[src/rtl/controle_chamadas_pkg.sv]
// Shared constants for the elevator call scheduler: state encoding, floor limits,
// direction values and a one-hot floor helper.
package controle_chamadas_pkg;

  typedef enum logic [1:0] {
    OCIOSO   = 2'b00,
    SUBINDO  = 2'b01,
    DESCENDO = 2'b10,
    PORTA    = 2'b11
  } estado_t;

  localparam logic [1:0] ANDAR_MIN = 2'd0;
  localparam logic [1:0] ANDAR_MAX = 2'd3;

  localparam logic SOBE  = 1'b1;
  localparam logic DESCE = 1'b0;

  function automatic logic [3:0] um_quente(input logic [1:0] a);
    return 4'b0001 << a;
  endfunction

endpackage

[src/rtl/contador_tempo.sv]
// Loadable down-counter with terminal-count flag; load wins over decrement,
// and the count holds at zero.
module contador_tempo #(
  parameter int W = 4
) (
  input  logic         clock,
  input  logic         reset,
  input  logic         carga,
  input  logic         decr,
  input  logic [W-1:0] valor,
  output logic         zero
);

  logic [W-1:0] cont;

  always_ff @(posedge clock or negedge reset) begin
    if (!reset)                    cont <= '0;
    else if (carga)                cont <= valor;
    else if (decr && cont != '0)   cont <= cont - 1'b1;
  end

  assign zero = (cont == '0);

endmodule

[src/rtl/controle_chamadas.sv]
// SCAN call scheduler for a 4-floor elevator: latches calls, drives direction and
// step pulses into the floor stage, and times the door at served floors.
module controle_chamadas
  import controle_chamadas_pkg::*;
#(
  parameter int TEMPO_ANDAR = 4,
  parameter int TEMPO_PORTA = 8
) (
  input  logic       clock,
  input  logic       reset,
  input  logic [3:0] chamada,
  input  logic [1:0] andar,
  output logic       sentido,
  output logic       passo,
  output logic       porta_aberta,
  output logic [3:0] pendentes
);

  localparam int WA = $clog2(TEMPO_ANDAR + 1);
  localparam int WP = $clog2(TEMPO_PORTA + 1);

  estado_t    estado, prox_estado;
  logic       acima, abaixo, aqui, chama_aqui, frente, atras, limite;
  logic       prox_sentido, prox_passo, prox_porta, abre;
  logic       carga_a, decr_a, zero_a, carga_p, decr_p, zero_p;
  logic [3:0] mask_andar, prox_pend;

  always_comb begin
    acima  = 1'b0;
    abaixo = 1'b0;
    for (int i = 0; i < 4; i++) begin
      if (pendentes[i] && (i > int'(andar))) acima  = 1'b1;
      if (pendentes[i] && (i < int'(andar))) abaixo = 1'b1;
    end
  end

  assign aqui       = pendentes[andar];
  assign chama_aqui = chamada[andar];
  assign frente     = sentido ? acima : abaixo;
  assign atras      = sentido ? abaixo : acima;
  assign limite     = sentido ? (andar == ANDAR_MAX) : (andar == ANDAR_MIN);
  assign mask_andar = um_quente(andar);

  always_comb begin
    prox_estado  = estado;
    prox_sentido = sentido;
    prox_passo   = 1'b0;
    prox_porta   = porta_aberta;
    abre         = 1'b0;
    carga_a      = 1'b0;
    decr_a       = 1'b0;
    carga_p      = 1'b0;
    decr_p       = 1'b0;
    case (estado)
      OCIOSO: begin
        if (aqui || chama_aqui) begin
          prox_estado = PORTA;
          abre        = 1'b1;
        end else if (acima) begin
          prox_estado  = SUBINDO;
          prox_sentido = SOBE;
          carga_a      = 1'b1;
        end else if (abaixo) begin
          prox_estado  = DESCENDO;
          prox_sentido = DESCE;
          carga_a      = 1'b1;
        end
      end
      SUBINDO, DESCENDO: begin
        // andar is stale while passo is high; only keep counting then
        if (passo) decr_a = 1'b1;
        else if (zero_a && limite) prox_estado = OCIOSO;
        else if (aqui) begin
          prox_estado = PORTA;
          abre        = 1'b1;
        end else if (frente) begin
          if (zero_a) begin
            prox_passo = 1'b1;
            carga_a    = 1'b1;
          end else decr_a = 1'b1;
        end else if (atras) begin
          prox_sentido = ~sentido;
          prox_estado  = sentido ? DESCENDO : SUBINDO;
          carga_a      = 1'b1;
        end else prox_estado = OCIOSO;
      end
      PORTA: begin
        if (chama_aqui) carga_p = 1'b1;
        else if (zero_p) begin
          prox_porta = 1'b0;
          if (frente) begin
            prox_estado = sentido ? SUBINDO : DESCENDO;
            carga_a     = 1'b1;
          end else if (atras) begin
            prox_sentido = ~sentido;
            prox_estado  = sentido ? DESCENDO : SUBINDO;
            carga_a      = 1'b1;
          end else prox_estado = OCIOSO;
        end else decr_p = 1'b1;
      end
      default: prox_estado = OCIOSO;
    endcase
    if (abre) begin
      prox_porta = 1'b1;
      carga_p    = 1'b1;
    end
  end

  // a press at the open (or opening) door's floor never latches; clear beats set
  always_comb begin
    prox_pend = pendentes | (chamada & ~((porta_aberta || abre) ? mask_andar : 4'b0000));
    if (abre) prox_pend = prox_pend & ~mask_andar;
  end

  always_ff @(posedge clock or negedge reset) begin
    if (!reset) begin
      estado       <= OCIOSO;
      pendentes    <= 4'b0000;
      sentido      <= DESCE;
      passo        <= 1'b0;
      porta_aberta <= 1'b0;
    end else begin
      estado       <= prox_estado;
      pendentes    <= prox_pend;
      sentido      <= prox_sentido;
      passo        <= prox_passo;
      porta_aberta <= prox_porta;
    end
  end

  contador_tempo #(.W(WA)) u_tempo_andar (
    .clock (clock),
    .reset (reset),
    .carga (carga_a),
    .decr  (decr_a),
    .valor (WA'(TEMPO_ANDAR - 1)),
    .zero  (zero_a)
  );

  contador_tempo #(.W(WP)) u_tempo_porta (
    .clock (clock),
    .reset (reset),
    .carga (carga_p),
    .decr  (decr_p),
    .valor (WP'(TEMPO_PORTA - 1)),
    .zero  (zero_p)
  );

endmodule

[config.mk]
export PLATFORM = ihp-sg13g2
export DESIGN_NAME = controle_chamadas
export DESIGN_NICKNAME = d
export VERILOG_FILES = /design/src/rtl/controle_chamadas_pkg.sv /design/src/rtl/contador_tempo.sv /design/src/rtl/controle_chamadas.sv
export SDC_FILE = /design/constraint.sdc
export NUM_CORES = 1
export LEC_CHECK = 0
export BUFFER_PORTS_ARGS = -buffer_cell sg13g2_buf_2
export CAP_MARGIN = 20
export CORE_MARGIN = 24
export CORE_UTILIZATION = 45
export CTS_BUF_LIST = sg13g2_buf_4 sg13g2_buf_8
export DETAILED_ROUTE_END_ITERATION = 8
export HOLD_SLACK_MARGIN = 0.08
export RECOVER_POWER = 100
export SYNTH_ARGS = -nofsm -noshare
export SYNTH_HDL_FRONTEND = slang
export SYNTH_SLANG_ARGS = --single-unit
export TNS_END_PERCENT = 5
[constraint.sdc]
create_clock -name clock -period 1.4 [get_ports clock]
set_input_delay 0.14 -clock clock [delete_from_list [all_inputs] [get_ports clock]]
set_output_delay 0.14 -clock clock [all_outputs]
set_load 0.01 [all_outputs]
After elaboration in Yosys (flattened, before gate mapping) --
Cells that the tools add are included.
Cells by class: add/sub/neg operators 2, equal/unequal tests 14, reductions and logical operators 25, bitwise operators 6, muxes and demuxes 83, shift-type cells 1, magnitude comparators 7
Operators with widths (number):
- two-way mux 1 bit | 58
- two-way mux 2 bit | 13
- two-way mux 4 bit | 4
- inequality test 2 bit (second input constant) | 5
- logical AND 1 bit | 9
- AND 4 bit | 2
- inequality test 4 bit (second input constant) | 2
- inverter 4 bit | 2
- nonzero test 2 bit | 4
- AND reduction 7 bit | 1
- equality test 2 bit (second input constant) | 3
- two-way mux 3 bit | 2
- one-hot mux 1 bit (3 select lines) | 2
- one-hot mux 2 bit (3 select lines) | 1
- AND reduction 5 bit | 1
- binary-select mux 1 bit (select 2 bit) | 2
- > comparator 2 bit (first input constant) | 2
- zero test 2 bit | 2
- zero test 4 bit | 1
- less-than comparator 1 x 2 -> 1 bit (first input constant) | 2
- inequality test 2 x 1 -> 1 bit (second input constant) | 2
- bitwise OR 4 bit | 1
- nonzero test 4 bit | 1
- left shift 1 x 2 -> 4 bit (first input constant) | 1
- other kinds (14) | 15
Word-level totals: flip-flop bits (word level) 16, output and inout bits 7, word-level logic and storage cells 145, input bits 8

Depth between registers and ports, before layout --
Gate-level depths: netlist of the first run.
depth in word-level cells 14, mapped depth 8, mapped depth without buffers 6

Hierarchy --
A second synthesis of the first run with hierarchy kept.
Unflattened totals: cells, all modules 153, area total of the unflattened synthesis 2222.4 µm²
Modules (own cells, without submodules):
- controle_chamadas | cells each 111, sequential area each 440.9 µm², instances 1, area each 1511.2 µm²
- contador_tempo (u_tempo_porta) | cells each 24, sequential area each 196.0 µm², instances 1, area each 402.8 µm²
- contador_tempo (u_tempo_andar) | cells each 18, sequential area each 147.0 µm², instances 1, area each 308.4 µm²

Worst setup path after synthesis of the first run --
OpenSTA, ideal clock, no wires.
path kind flip-flop to flip-flop, start point register sentido, end point register pendentes[0], stages on the path, launching flop included 8, setup slack 205 ps, clock period less this slack 1195 ps, arrival time 1057 ps, data required time 1262 ps, library setup time 138 ps, buffers on the path 1, cells stage by stage dfrbpq_1 -> buf_4 -> and3_1 -> o21ai_1 -> a21o_1 -> a22oi_1 -> nor2_1 -> a221oi_1
On the way: longest elaborated chain between the ends 12
Ends and longest elaborated chain:
- from (decl) | RTL line controle_chamadas.sv:13 | output logic sentido,
- from (signal assigned) | RTL line controle_chamadas.sv:125 | sentido <= prox_sentido;
- two-way mux 1 bit (*) | RTL line controle_chamadas.sv:41 | assign limite = sentido ? (andar == ANDAR_MAX) : (andar == ANDAR_MIN);
- logical AND 1 bit (*) | RTL line controle_chamadas.sv:72 | else if (zero_a && limite) prox_estado = OCIOSO;
- two-way mux 1 bit (*) | RTL line controle_chamadas.sv:72
- two-way mux 1 bit (*) | RTL line controle_chamadas.sv:71 | if (passo) decr_a = 1'b1;
- one-hot mux 1 bit (2 select lines) (*) | RTL line controle_chamadas.sv:54 | case (estado)
- logical OR 1 bit | RTL line controle_chamadas.sv:111 | prox_pend = pendentes | (chamada & ~((porta_aberta || abre) ? mask_andar : 4'b0000));
- two-way mux 4 bit | RTL line controle_chamadas.sv:111
- inverter 4 bit | RTL line controle_chamadas.sv:111
- AND 4 bit | RTL line controle_chamadas.sv:111
- bitwise OR 4 bit | RTL line controle_chamadas.sv:111
- AND 4 bit | RTL line controle_chamadas.sv:112 | if (abre) prox_pend = prox_pend & ~mask_andar;
- two-way mux 4 bit (*) | RTL line controle_chamadas.sv:112
- named net prox_pend[0] | RTL line controle_chamadas.sv:26 | logic [3:0] mask_andar, prox_pend;
- to (signal assigned) | RTL line controle_chamadas.sv:124 | pendentes <= prox_pend;
- to (decl) | RTL line controle_chamadas.sv:16 | output logic [3:0] pendentes
The timed path passes the listed nets; every way through them passes the cells marked *. A chain may end at the register's enable or synchronous reset.

Final worst setup path of the first run --
start point register pendentes[2], end point register estado[0]
On the way: longest elaborated chain between the ends 10, elaborated cells between the ends (all ways) 24, classes of those cells 2 x eq/ne; 18 x mux; 4 x reduce/logical
Ends and longest elaborated chain:
- logical AND 1 bit | RTL line controle_chamadas.sv:32 | if (pendentes[i] && (i > int'(andar))) acima = 1'b1;
- two-way mux 1 bit (2 in a row) | RTL line controle_chamadas.sv:32
- two-way mux 1 bit | RTL line controle_chamadas.sv:40 | assign atras = sentido ? abaixo : acima;
- two-way mux 2 bit | RTL line controle_chamadas.sv:81, controle_chamadas.sv:94
- two-way mux 2 bit | RTL line controle_chamadas.sv:76 | end else if (frente) begin
- two-way mux 2 bit | RTL line controle_chamadas.sv:73 | else if (aqui) begin
- two-way mux 2 bit | RTL line controle_chamadas.sv:72
- two-way mux 2 bit | RTL line controle_chamadas.sv:71
- one-hot mux 2 bit (3 select lines) | RTL line controle_chamadas.sv:54
- to (signal assigned) | RTL line controle_chamadas.sv:123 | estado <= prox_estado;
- to (decl) | RTL line controle_chamadas.sv:22 | estado_t estado, prox_estado;
Parallel ways exist; a longest one is shown, timed or not. The select of a mux whose other input is x is not followed.

==> impl_metrics.ini, run 1 <==
[timing]
rsz0062_at_grt = no
tns_ns = 0
fin_crit_ns = 1.28
finClkSkew_ns = 0.00161
worst_pin_slew_ns = 0.269
fmax_mhz = 780
setup_violations = 0
period_share = 0.916
fin_ws_ns = 0.118
drv_slew = 0
drv_fanout = 0
final_hold_viol_count = 0
relSlewSlack = 0.893

[yosys]
synth_top_cell_by_area = dfrbpq_1
syn-num-nets = 175
synthTopCellsByCount = 19 x o21ai_1, 16 x a21oi_1, 16 x dfrbpq_1, 14 x nand2_1, 13 x nor2_1
ys_seq_area_frac = 0.336
netlist_instances = 167
synth_warnings = 1
synth_area_leaders = dfrbpq_1 34%, o21ai_1 7.4%, a21oi_1 6.2%, mux4_1 4.9%, nor3_1 4.7%
synth_ff_type = dfrbpq_1
netlist_area_um2 = 2330
yosysMostFrequentCell = o21ai_1
syn_area_per_cell_um2 = 14.0
synth_cell_types = 29
synth_top_area_share = 0.336
synth-seq-cells = 16

[clock_tree]
root_buffer = buf_4
clock_path_buffers = 2
path_clk_slew_ns = 0.03
cts_sinks = 16
cts_max_level = 2
numCtsBuffers = 5
cts_tree = built
clk_latency_ns = 0.18
cts_hold_buf = 0

[routing]
wl_metal4_um = 239
drt-pass1-iter-count = 4
drtIter0Drc = 124
wl_metal2_um = 2490
vias = 1385
drc_errors = 0
wire_per_inst_um = 24.9
via_per_inst = 6.89
ant_nets = 0
wl_metal3_um = 2280
wl_um = 5010

[placement]
dp_hpwl_um = 4060
portBuffers = 14
place_ws_ns = 0.0285
place_congestion = 0.489

[job]
cap_violations = 0

[global_route]
grt_max_degree = 9
grt_pass1_vias = 1342
grt_pass1_wl_um = 8220
track_usage = 0.0509
antenna_found_initial = 0
overflow = 0

[worst_setup_path]
cpPeakStageDelay_ns = 0.24
critPathSlowestCell = dfrbpq_1
startpoint_type = flip-flop
worstPathMaxFanout = 7
reg2reg_depth = 7
timing.rr.end = estado[0]
crit_path_end_kind = flip-flop
rr_startpoint = pendentes[2]
path_cells = a21o_1 > a22oi_1 > a22oi_1 > a221oi_1 > buf_1 > a21oi_1 > nand2b_1
r2r_slack_ns = 0.12
path_class = reg2reg
cpMostUsedCell = a22oi_1
required_ns = 1.46
arrival_ns = 1.35

[final_layout]
area_growth_pct = 10.5
drive_gt1_frac = 0.0697
multiInputGateArea_um2 = 1400
layout.nets = 211
n_antenna_cell = 0
regArea_um2 = 784
n_fill_cell = 305

[pwr]
cellPowerDensity_nw_per_um2 = 836
irDropWorstVdd_v = 0.00529
leakagePower_nw = 154

[die]
tap_cells = 0
core_area_um2 = 4900
rows = 18
die_h_um = 120
io_pins = 15
die_area_um2 = 14400
start_util = 0.476
die_width_um = 120

[run_status]
status = finished clean

[worst_hold_path]
hold_depth = 2
min-delay-start = chamada[0]
worstHoldEndpoint = pendentes[0]
hold_class = in2reg
[cells in the final DEF (no fill, tap or decap)]
cell type / Yosys / layout
xor2_1: 2 / 2
nand2_1: 14 / 14
nor2b_1: 3 / 3
nand2b_1: 7 / 7
nor4_1: 2 / 2
buf_1: 0 / 28
a22oi_1: 7 / 7
or3_1: 4 / 4
nand4_1: 1 / 1
nor3_1: 12 / 11
or4_1: 1 / 1
inv_1: 9 / 9
a21o_1: 3 / 3
buf_2: 3 / 7
buf_4: 2 / 5
nand3b_1: 1 / 1
or2_1: 7 / 7
a21oi_1: 16 / 16
nor3_2: 0 / 1
dfrbpq_1: 16 / 16
and2_1: 4 / 4
nand3_1: 5 / 5
xnor2_1: 1 / 1
mux2_1: 2 / 2
a221oi_1: 7 / 7
nor2_1: 13 / 13
o21ai_1: 19 / 19
mux4_1: 3 / 3
and3_1: 1 / 1
inv_2: 1 / 1
[sequential cells by signal, indices dropped and copies added, names as in the netlist]
| name | count |
|---|---|
| pendentes | 4 |
| u_tempo_porta.cont | 4 |
| u_tempo_andar.cont | 3 |
| estado | 2 |
| passo | 1 |
| porta_aberta | 1 |
| sentido | 1 |
[logic make-up (layout without fill, tap and decap cells)]
| group | count (synthesis) | count (layout) | share of synthesized area |
|---|---|---|---|
| AND/OR/NAND/NOR | 75 | 75 | 0.285 |
| AO/OA/AOI/OAI | 52 | 52 | 0.229 |
| flip-flops | 16 | 16 | 0.336 |
| buffers and inverters | 16 | 50 | 0.0677 |
| multiplexers | 5 | 5 | 0.0645 |
| XOR/XNOR | 3 | 3 | 0.0187 |
[worst max path at each step]
stage	startpoint	end	slack, ns
5_1_grt	pendentes[3]	estado[0]	0.01
6_report	pendentes[2]	estado[0]	0.12
3_3_place_gp	andar[0]	estado[0]	0.06
2_1_floorplan	sentido	pendentes[0]	0.20
3_5_place_dp	andar[0]	estado[0]	0.03
4_1_cts	pendentes[3]	estado[0]	0.08
[stage by stage]
stage          instances  hold WS [ns]  power, mW  cell area [um2]  utilization
3_3_place_gp         195         0.280       1.90             2510        0.511
3_5_place_dp         195         0.291       1.92             2510        0.511
6_report             201         0.132       2.16             2580        0.526
4_1_cts              200         0.125       2.15             2580        0.526
5_1_grt              201         0.130       2.31             2580        0.526
2_1_floorplan        167         0.222       1.61             2330            -
[power breakdown]
part | switching, mW | internal, mW
sequential | 0.141 | 0.799
combinational | 0.569 | 0.421
clock | 0.0963 | 0.130
total | 0.807 | 1.35
[worst max-delay path: cells and delay by family, from the launching register on]
family / cells / cell delay, ns
compound gates: 5 / 0.71
buf+inv: 1 / 0.13
flops: 1 / 0.24
simple gates: 1 / 0.08
[area by class of cell]
type / count / area share
timing repair buffer: 35 / 0.103
inverter: 10 / 0.0218
clock buffer: 5 / 0.0281
multi-input combinational: 135 / 0.543
sequential: 16 / 0.304
[what timing repair did]
item | 4_1_cts | 5_1_grt
setup endpoints to repair | 0 | 4
resized for setup | 0 | 1
hold endpoints to repair | 0 | 0
setup buffers | 0 | 1
[metal layers]
layer / share of wire / track usage
Metal3: 0.46 / 0.0813
Metal5: 0 / 0
Metal4: 0.048 / 0.000664
Metal2: 0.50 / 0.127
Note: power is estimated with default switching activity, not from simulation.
==> run 2: changes to the inputs <==
TNS_END_PERCENT = 1   (was 5)
clock period = 1.6 ns   (was 1.4 ns; I/O delays follow)
==> impl_metrics.ini, run 2 (synthesis gave the netlist of run 1 again) <==
[clock_tree]
clock_path_buffers = 2
cts_hold_buf = 0
path_clk_slew_ns = 0.04
cts_resized = 0
cts_sinks = 16
cts_max_level = 2
postCtsSetupBuffers = 0
root_buffer = buf_4
clk_latency_ns = 0.18
numCtsBuffers = 5
cts_tree = built

[timing]
fmax_mhz = 679
relSlewSlack = 0.862
fin_crit_ns = 1.47
finClkSkew_ns = 0.00171
period_share = 0.921
setup_violations = 0
final_hold_viol_count = 0
drv_slew = 0
fin_ws_ns = 0.127
rsz0062_at_grt = no
worst_pin_slew_ns = 0.345
tns_ns = 0
drv_fanout = 0

[worst_setup_path]
arrival_ns = 1.54
startpoint_type = flip-flop
crit_path_end_kind = flip-flop
path_class = reg2reg
worstPathMaxFanout = 8
required_ns = 1.66
r2r_slack_ns = 0.13

[global_route]
grt_max_degree = 9
overflow = 0
grt_pass1_wl_um = 7980
track_usage = 0.0501
antenna_found_initial = 0
grt_pass1_vias = 1316

[routing]
wire_per_inst_um = 25.8
via_per_inst = 7.06
drc_errors = 0
ant_nets = 0
drt-pass1-iter-count = 4
vias = 1363
drtIter0Drc = 163
wl_um = 4970

[final_layout]
layout_common_cells = 20 x buf_1, 19 x o21ai_1, 16 x a21oi_1, 16 x dfrbpq_1, 14 x nand2_1
layout.cells.most_common = buf_1
area_growth_pct = 7.62
n_antenna_cell = 0
n_fill_cell = 306
reg_top3 = pendentes (4), u_tempo_porta.cont (4), u_tempo_andar.cont (3)
layout.nets = 203
drive_gt1_frac = 0.0622

[job]
cap_violations = 0

[die]
start_util = 0.476
die_h_um = 120
core_area_um2 = 4900
rows = 18
die_area_um2 = 14400
tap_cells = 0
die_width_um = 120
io_pins = 15

[pwr]
irDropWorstVdd_v = 0.0104
cellPowerDensity_nw_per_um2 = 738
leakagePower_nw = 157
fin_total_pwr_mw = 1.85

[placement]
portBuffers = 14
dp_hpwl_um = 3980
place_ws_ns = 0.171
place_congestion = 0.490

[run_status]
status = finished clean

[worst_hold_path]
hold_class = in2reg
[run 2: worst paths after layout]
path / endpoint / cells after the start / start
worst max-delay path: estado[0] / 6 / pendentes[0]
worst min-delay path: pendentes[0] / 2 / chamada[0]
worst max register to register: estado[0] / 6 / pendentes[0]
worst min register to register: u_tempo_andar.cont[2] / 2 / u_tempo_andar.cont[2]
max in group asynchronous: passo / 2 / reset
min in group asynchronous: u_tempo_porta.cont[1] / 1 / reset
[run 2: cell type report]
type / instances / area, um2 / area share
Sequential cell: 16 / 784 / 0.312
Timing Repair Buffer: 27 / 209 / 0.0831
Inverter: 10 / 54.4 / 0.0217
Clock buffer: 5 / 72.6 / 0.0289
Multi-Input combinational cell: 135 / 1390 / 0.554
[run 2: power by group]
part	internal (mW)	total, mW	switching [mW]
clock	0.114	0.206	0.0910
combinational	0.338	0.837	0.499
sequential	0.698	0.809	0.111
total	1.15	1.85	0.701
[run 2: metal layers]
metal	vias to the layer above	track usage	wire length, um
Metal5	-	0	0
Metal4	0	0.000332	271
Metal3	53	0.0782	2250
Metal2	633	0.128	2450
Metal1	677	-	-
[run 2: critical path, cell delays in order, from the launching register on]
cell and delay (ns):
dfrbpq_1 0.25, a21o_1 0.14, a22oi_1 0.22, a22oi_1 0.16, a221oi_1 0.34, a21oi_1 0.15, nand2b_1 0.11
[run 2: metrics by stage]
step / hold slack (ns) / cells / utilization / area [um2]
2_1_floorplan: 0.242 / 167 / - / 2330
3_3_place_gp: 0.285 / 188 / 0.501 / 2450
3_5_place_dp: 0.290 / 188 / 0.501 / 2450
4_1_cts: 0.156 / 193 / 0.516 / 2530
5_1_grt: 0.160 / 193 / 0.513 / 2510
6_report: 0.165 / 193 / 0.513 / 2510
==> run 3: changes to the inputs <==
SETUP_SLACK_MARGIN = 0.4   (was not set)
==> impl_metrics.ini, run 3 (synthesis gave the netlist of run 1 again) <==
[die]
die_h_um = 120
die_width_um = 120
core_area_um2 = 4900
tap_cells = 0
die_area_um2 = 14400
start_util = 0.476
rows = 18
io_pins = 15

[timing]
finClkSkew_ns = 0.00300
drv_slew = 0
hold_ws_ns = 0.164
setup_violations = 0
worst_pin_slew_ns = 0.232
fmax_mhz = 762
drv_fanout = 0
tns_ns = 0
final_hold_viol_count = 0
period_share = 0.820
fin_ws_ns = 0.288
fin_crit_ns = 1.31
rsz0062_at_grt = yes
relSlewSlack = 0.907

[routing]
via_per_inst = 7.00
wire_per_inst_um = 25.6
ant_nets = 0
vias = 1539
drc_errors = 0
wl_um = 5630
drtIter0Drc = 139
drt-pass1-iter-count = 4

[final_layout]
final_cells = 220
layout.cells.most_common = buf_1
area_growth_pct = 19.1
final_design_area_no_fill_um2 = 2780
reg_top3 = pendentes (4), u_tempo_porta.cont (4), u_tempo_andar.cont (3)
n_antenna_cell = 0
layout_common_cells = 39 x buf_1, 19 x o21ai_1, 16 x a21oi_1
drive_gt1_frac = 0.145
layout.nets = 230

[worst_setup_path]
cpPeakStageDelay_ns = 0.24
worstPathMaxFanout = 7
arrival_ns = 1.38
critPathSlowestCell = dfrbpq_1
crit_path_end_kind = flip-flop
required_ns = 1.67
path_class = reg2reg
startpoint_type = flip-flop
path_cells = nor2b_1 > o21ai_1 > buf_2 > a221oi_1 > o21ai_1 > buf_1 > o21ai_1 > nor2b_1
cpMostUsedCell = o21ai_1

[placement]
place_ws_ns = 0.171
placed_cells = 188
place_congestion = 0.490
place_area_um2 = 2450
dp_hpwl_um = 3980
portBuffers = 14

[run_status]
status = finished clean

[global_route]
grt_use_metal2 = 0.135
grt_pass1_vias = 1374
grt_pass1_wl_um = 8350
grt_use_metal4 = 0.00365
antenna_found_initial = 0
grt_max_degree = 9
grt_busiest_layer = Metal2
grtUsagemetal3 = 0.0790
overflow = 0
track_usage = 0.0526

[pwr]
irDropWorstVdd_v = 0.0128
cellPowerDensity_nw_per_um2 = 732
leakagePower_nw = 142

[clock_tree]
cts_tree = built
clock_path_buffers = 2
numCtsBuffers = 5
clk_latency_ns = 0.18
path_clk_slew_ns = 0.04
cts_sinks = 16
cts_max_level = 2
root_buffer = buf_4
cts_hold_buf = 0

[job]
cap_violations = 0

[worst_hold_path]
hold_class = in2reg
## run 3: area by class of cell
cell class	count	area, um2
clock buffer	5	72.6
sequential	16	786
multi-input combinational	135	1440
inverter	10	61.7
timing repair buffer	54	419
fill	301	2120
## run 3: worst paths after layout
path	endpoint	slack, ns	cells past startpoint	from
max	u_tempo_andar.cont[2]	0.29	8	pendentes[1]
max reg2reg	u_tempo_andar.cont[2]	0.29	8	pendentes[1]
min in group asynchronous	u_tempo_porta.cont[1]	0.25	1	reset
min reg2reg	u_tempo_andar.cont[2]	0.31	2	u_tempo_andar.cont[2]
min	pendentes[1]	0.16	2	chamada[1]
max in group asynchronous	sentido	1.05	2	reset
## run 3: where the power goes
part           internal [mW]  switching (mW)
clock                  0.114          0.0916
sequential             0.701           0.111
combinational          0.439           0.577
## run 3: through the flow
step | utilization | total power [mW]
detailed placement | 0.501 | 1.65
global route | 0.567 | 2.17
floorplan | - | 1.41
CTS | 0.539 | 1.93
finish | 0.567 | 2.03
global placement | 0.501 | 1.64
## run 3: layer usage
metal   wire, um  part of all wire
Metal2      2740              0.49
Metal3      2310              0.41
Metal4       575              0.10
Metal5         0                 0
## run 3: timing repair
action / CTS / global route
endpoints found under the setup margin: 15 / 13
setup buffers: 12 / 15
pin swaps: 3 / 7
gates resized for setup: 8 / 14
gates cloned: 0 / 0
## run 3: critical path: cells and delay by family, from the launching register on
family / cells / cell delay [ns]
compound gates: 4 / 0.55
buf+inv: 2 / 0.23
simple gates: 2 / 0.17
flops: 1 / 0.24
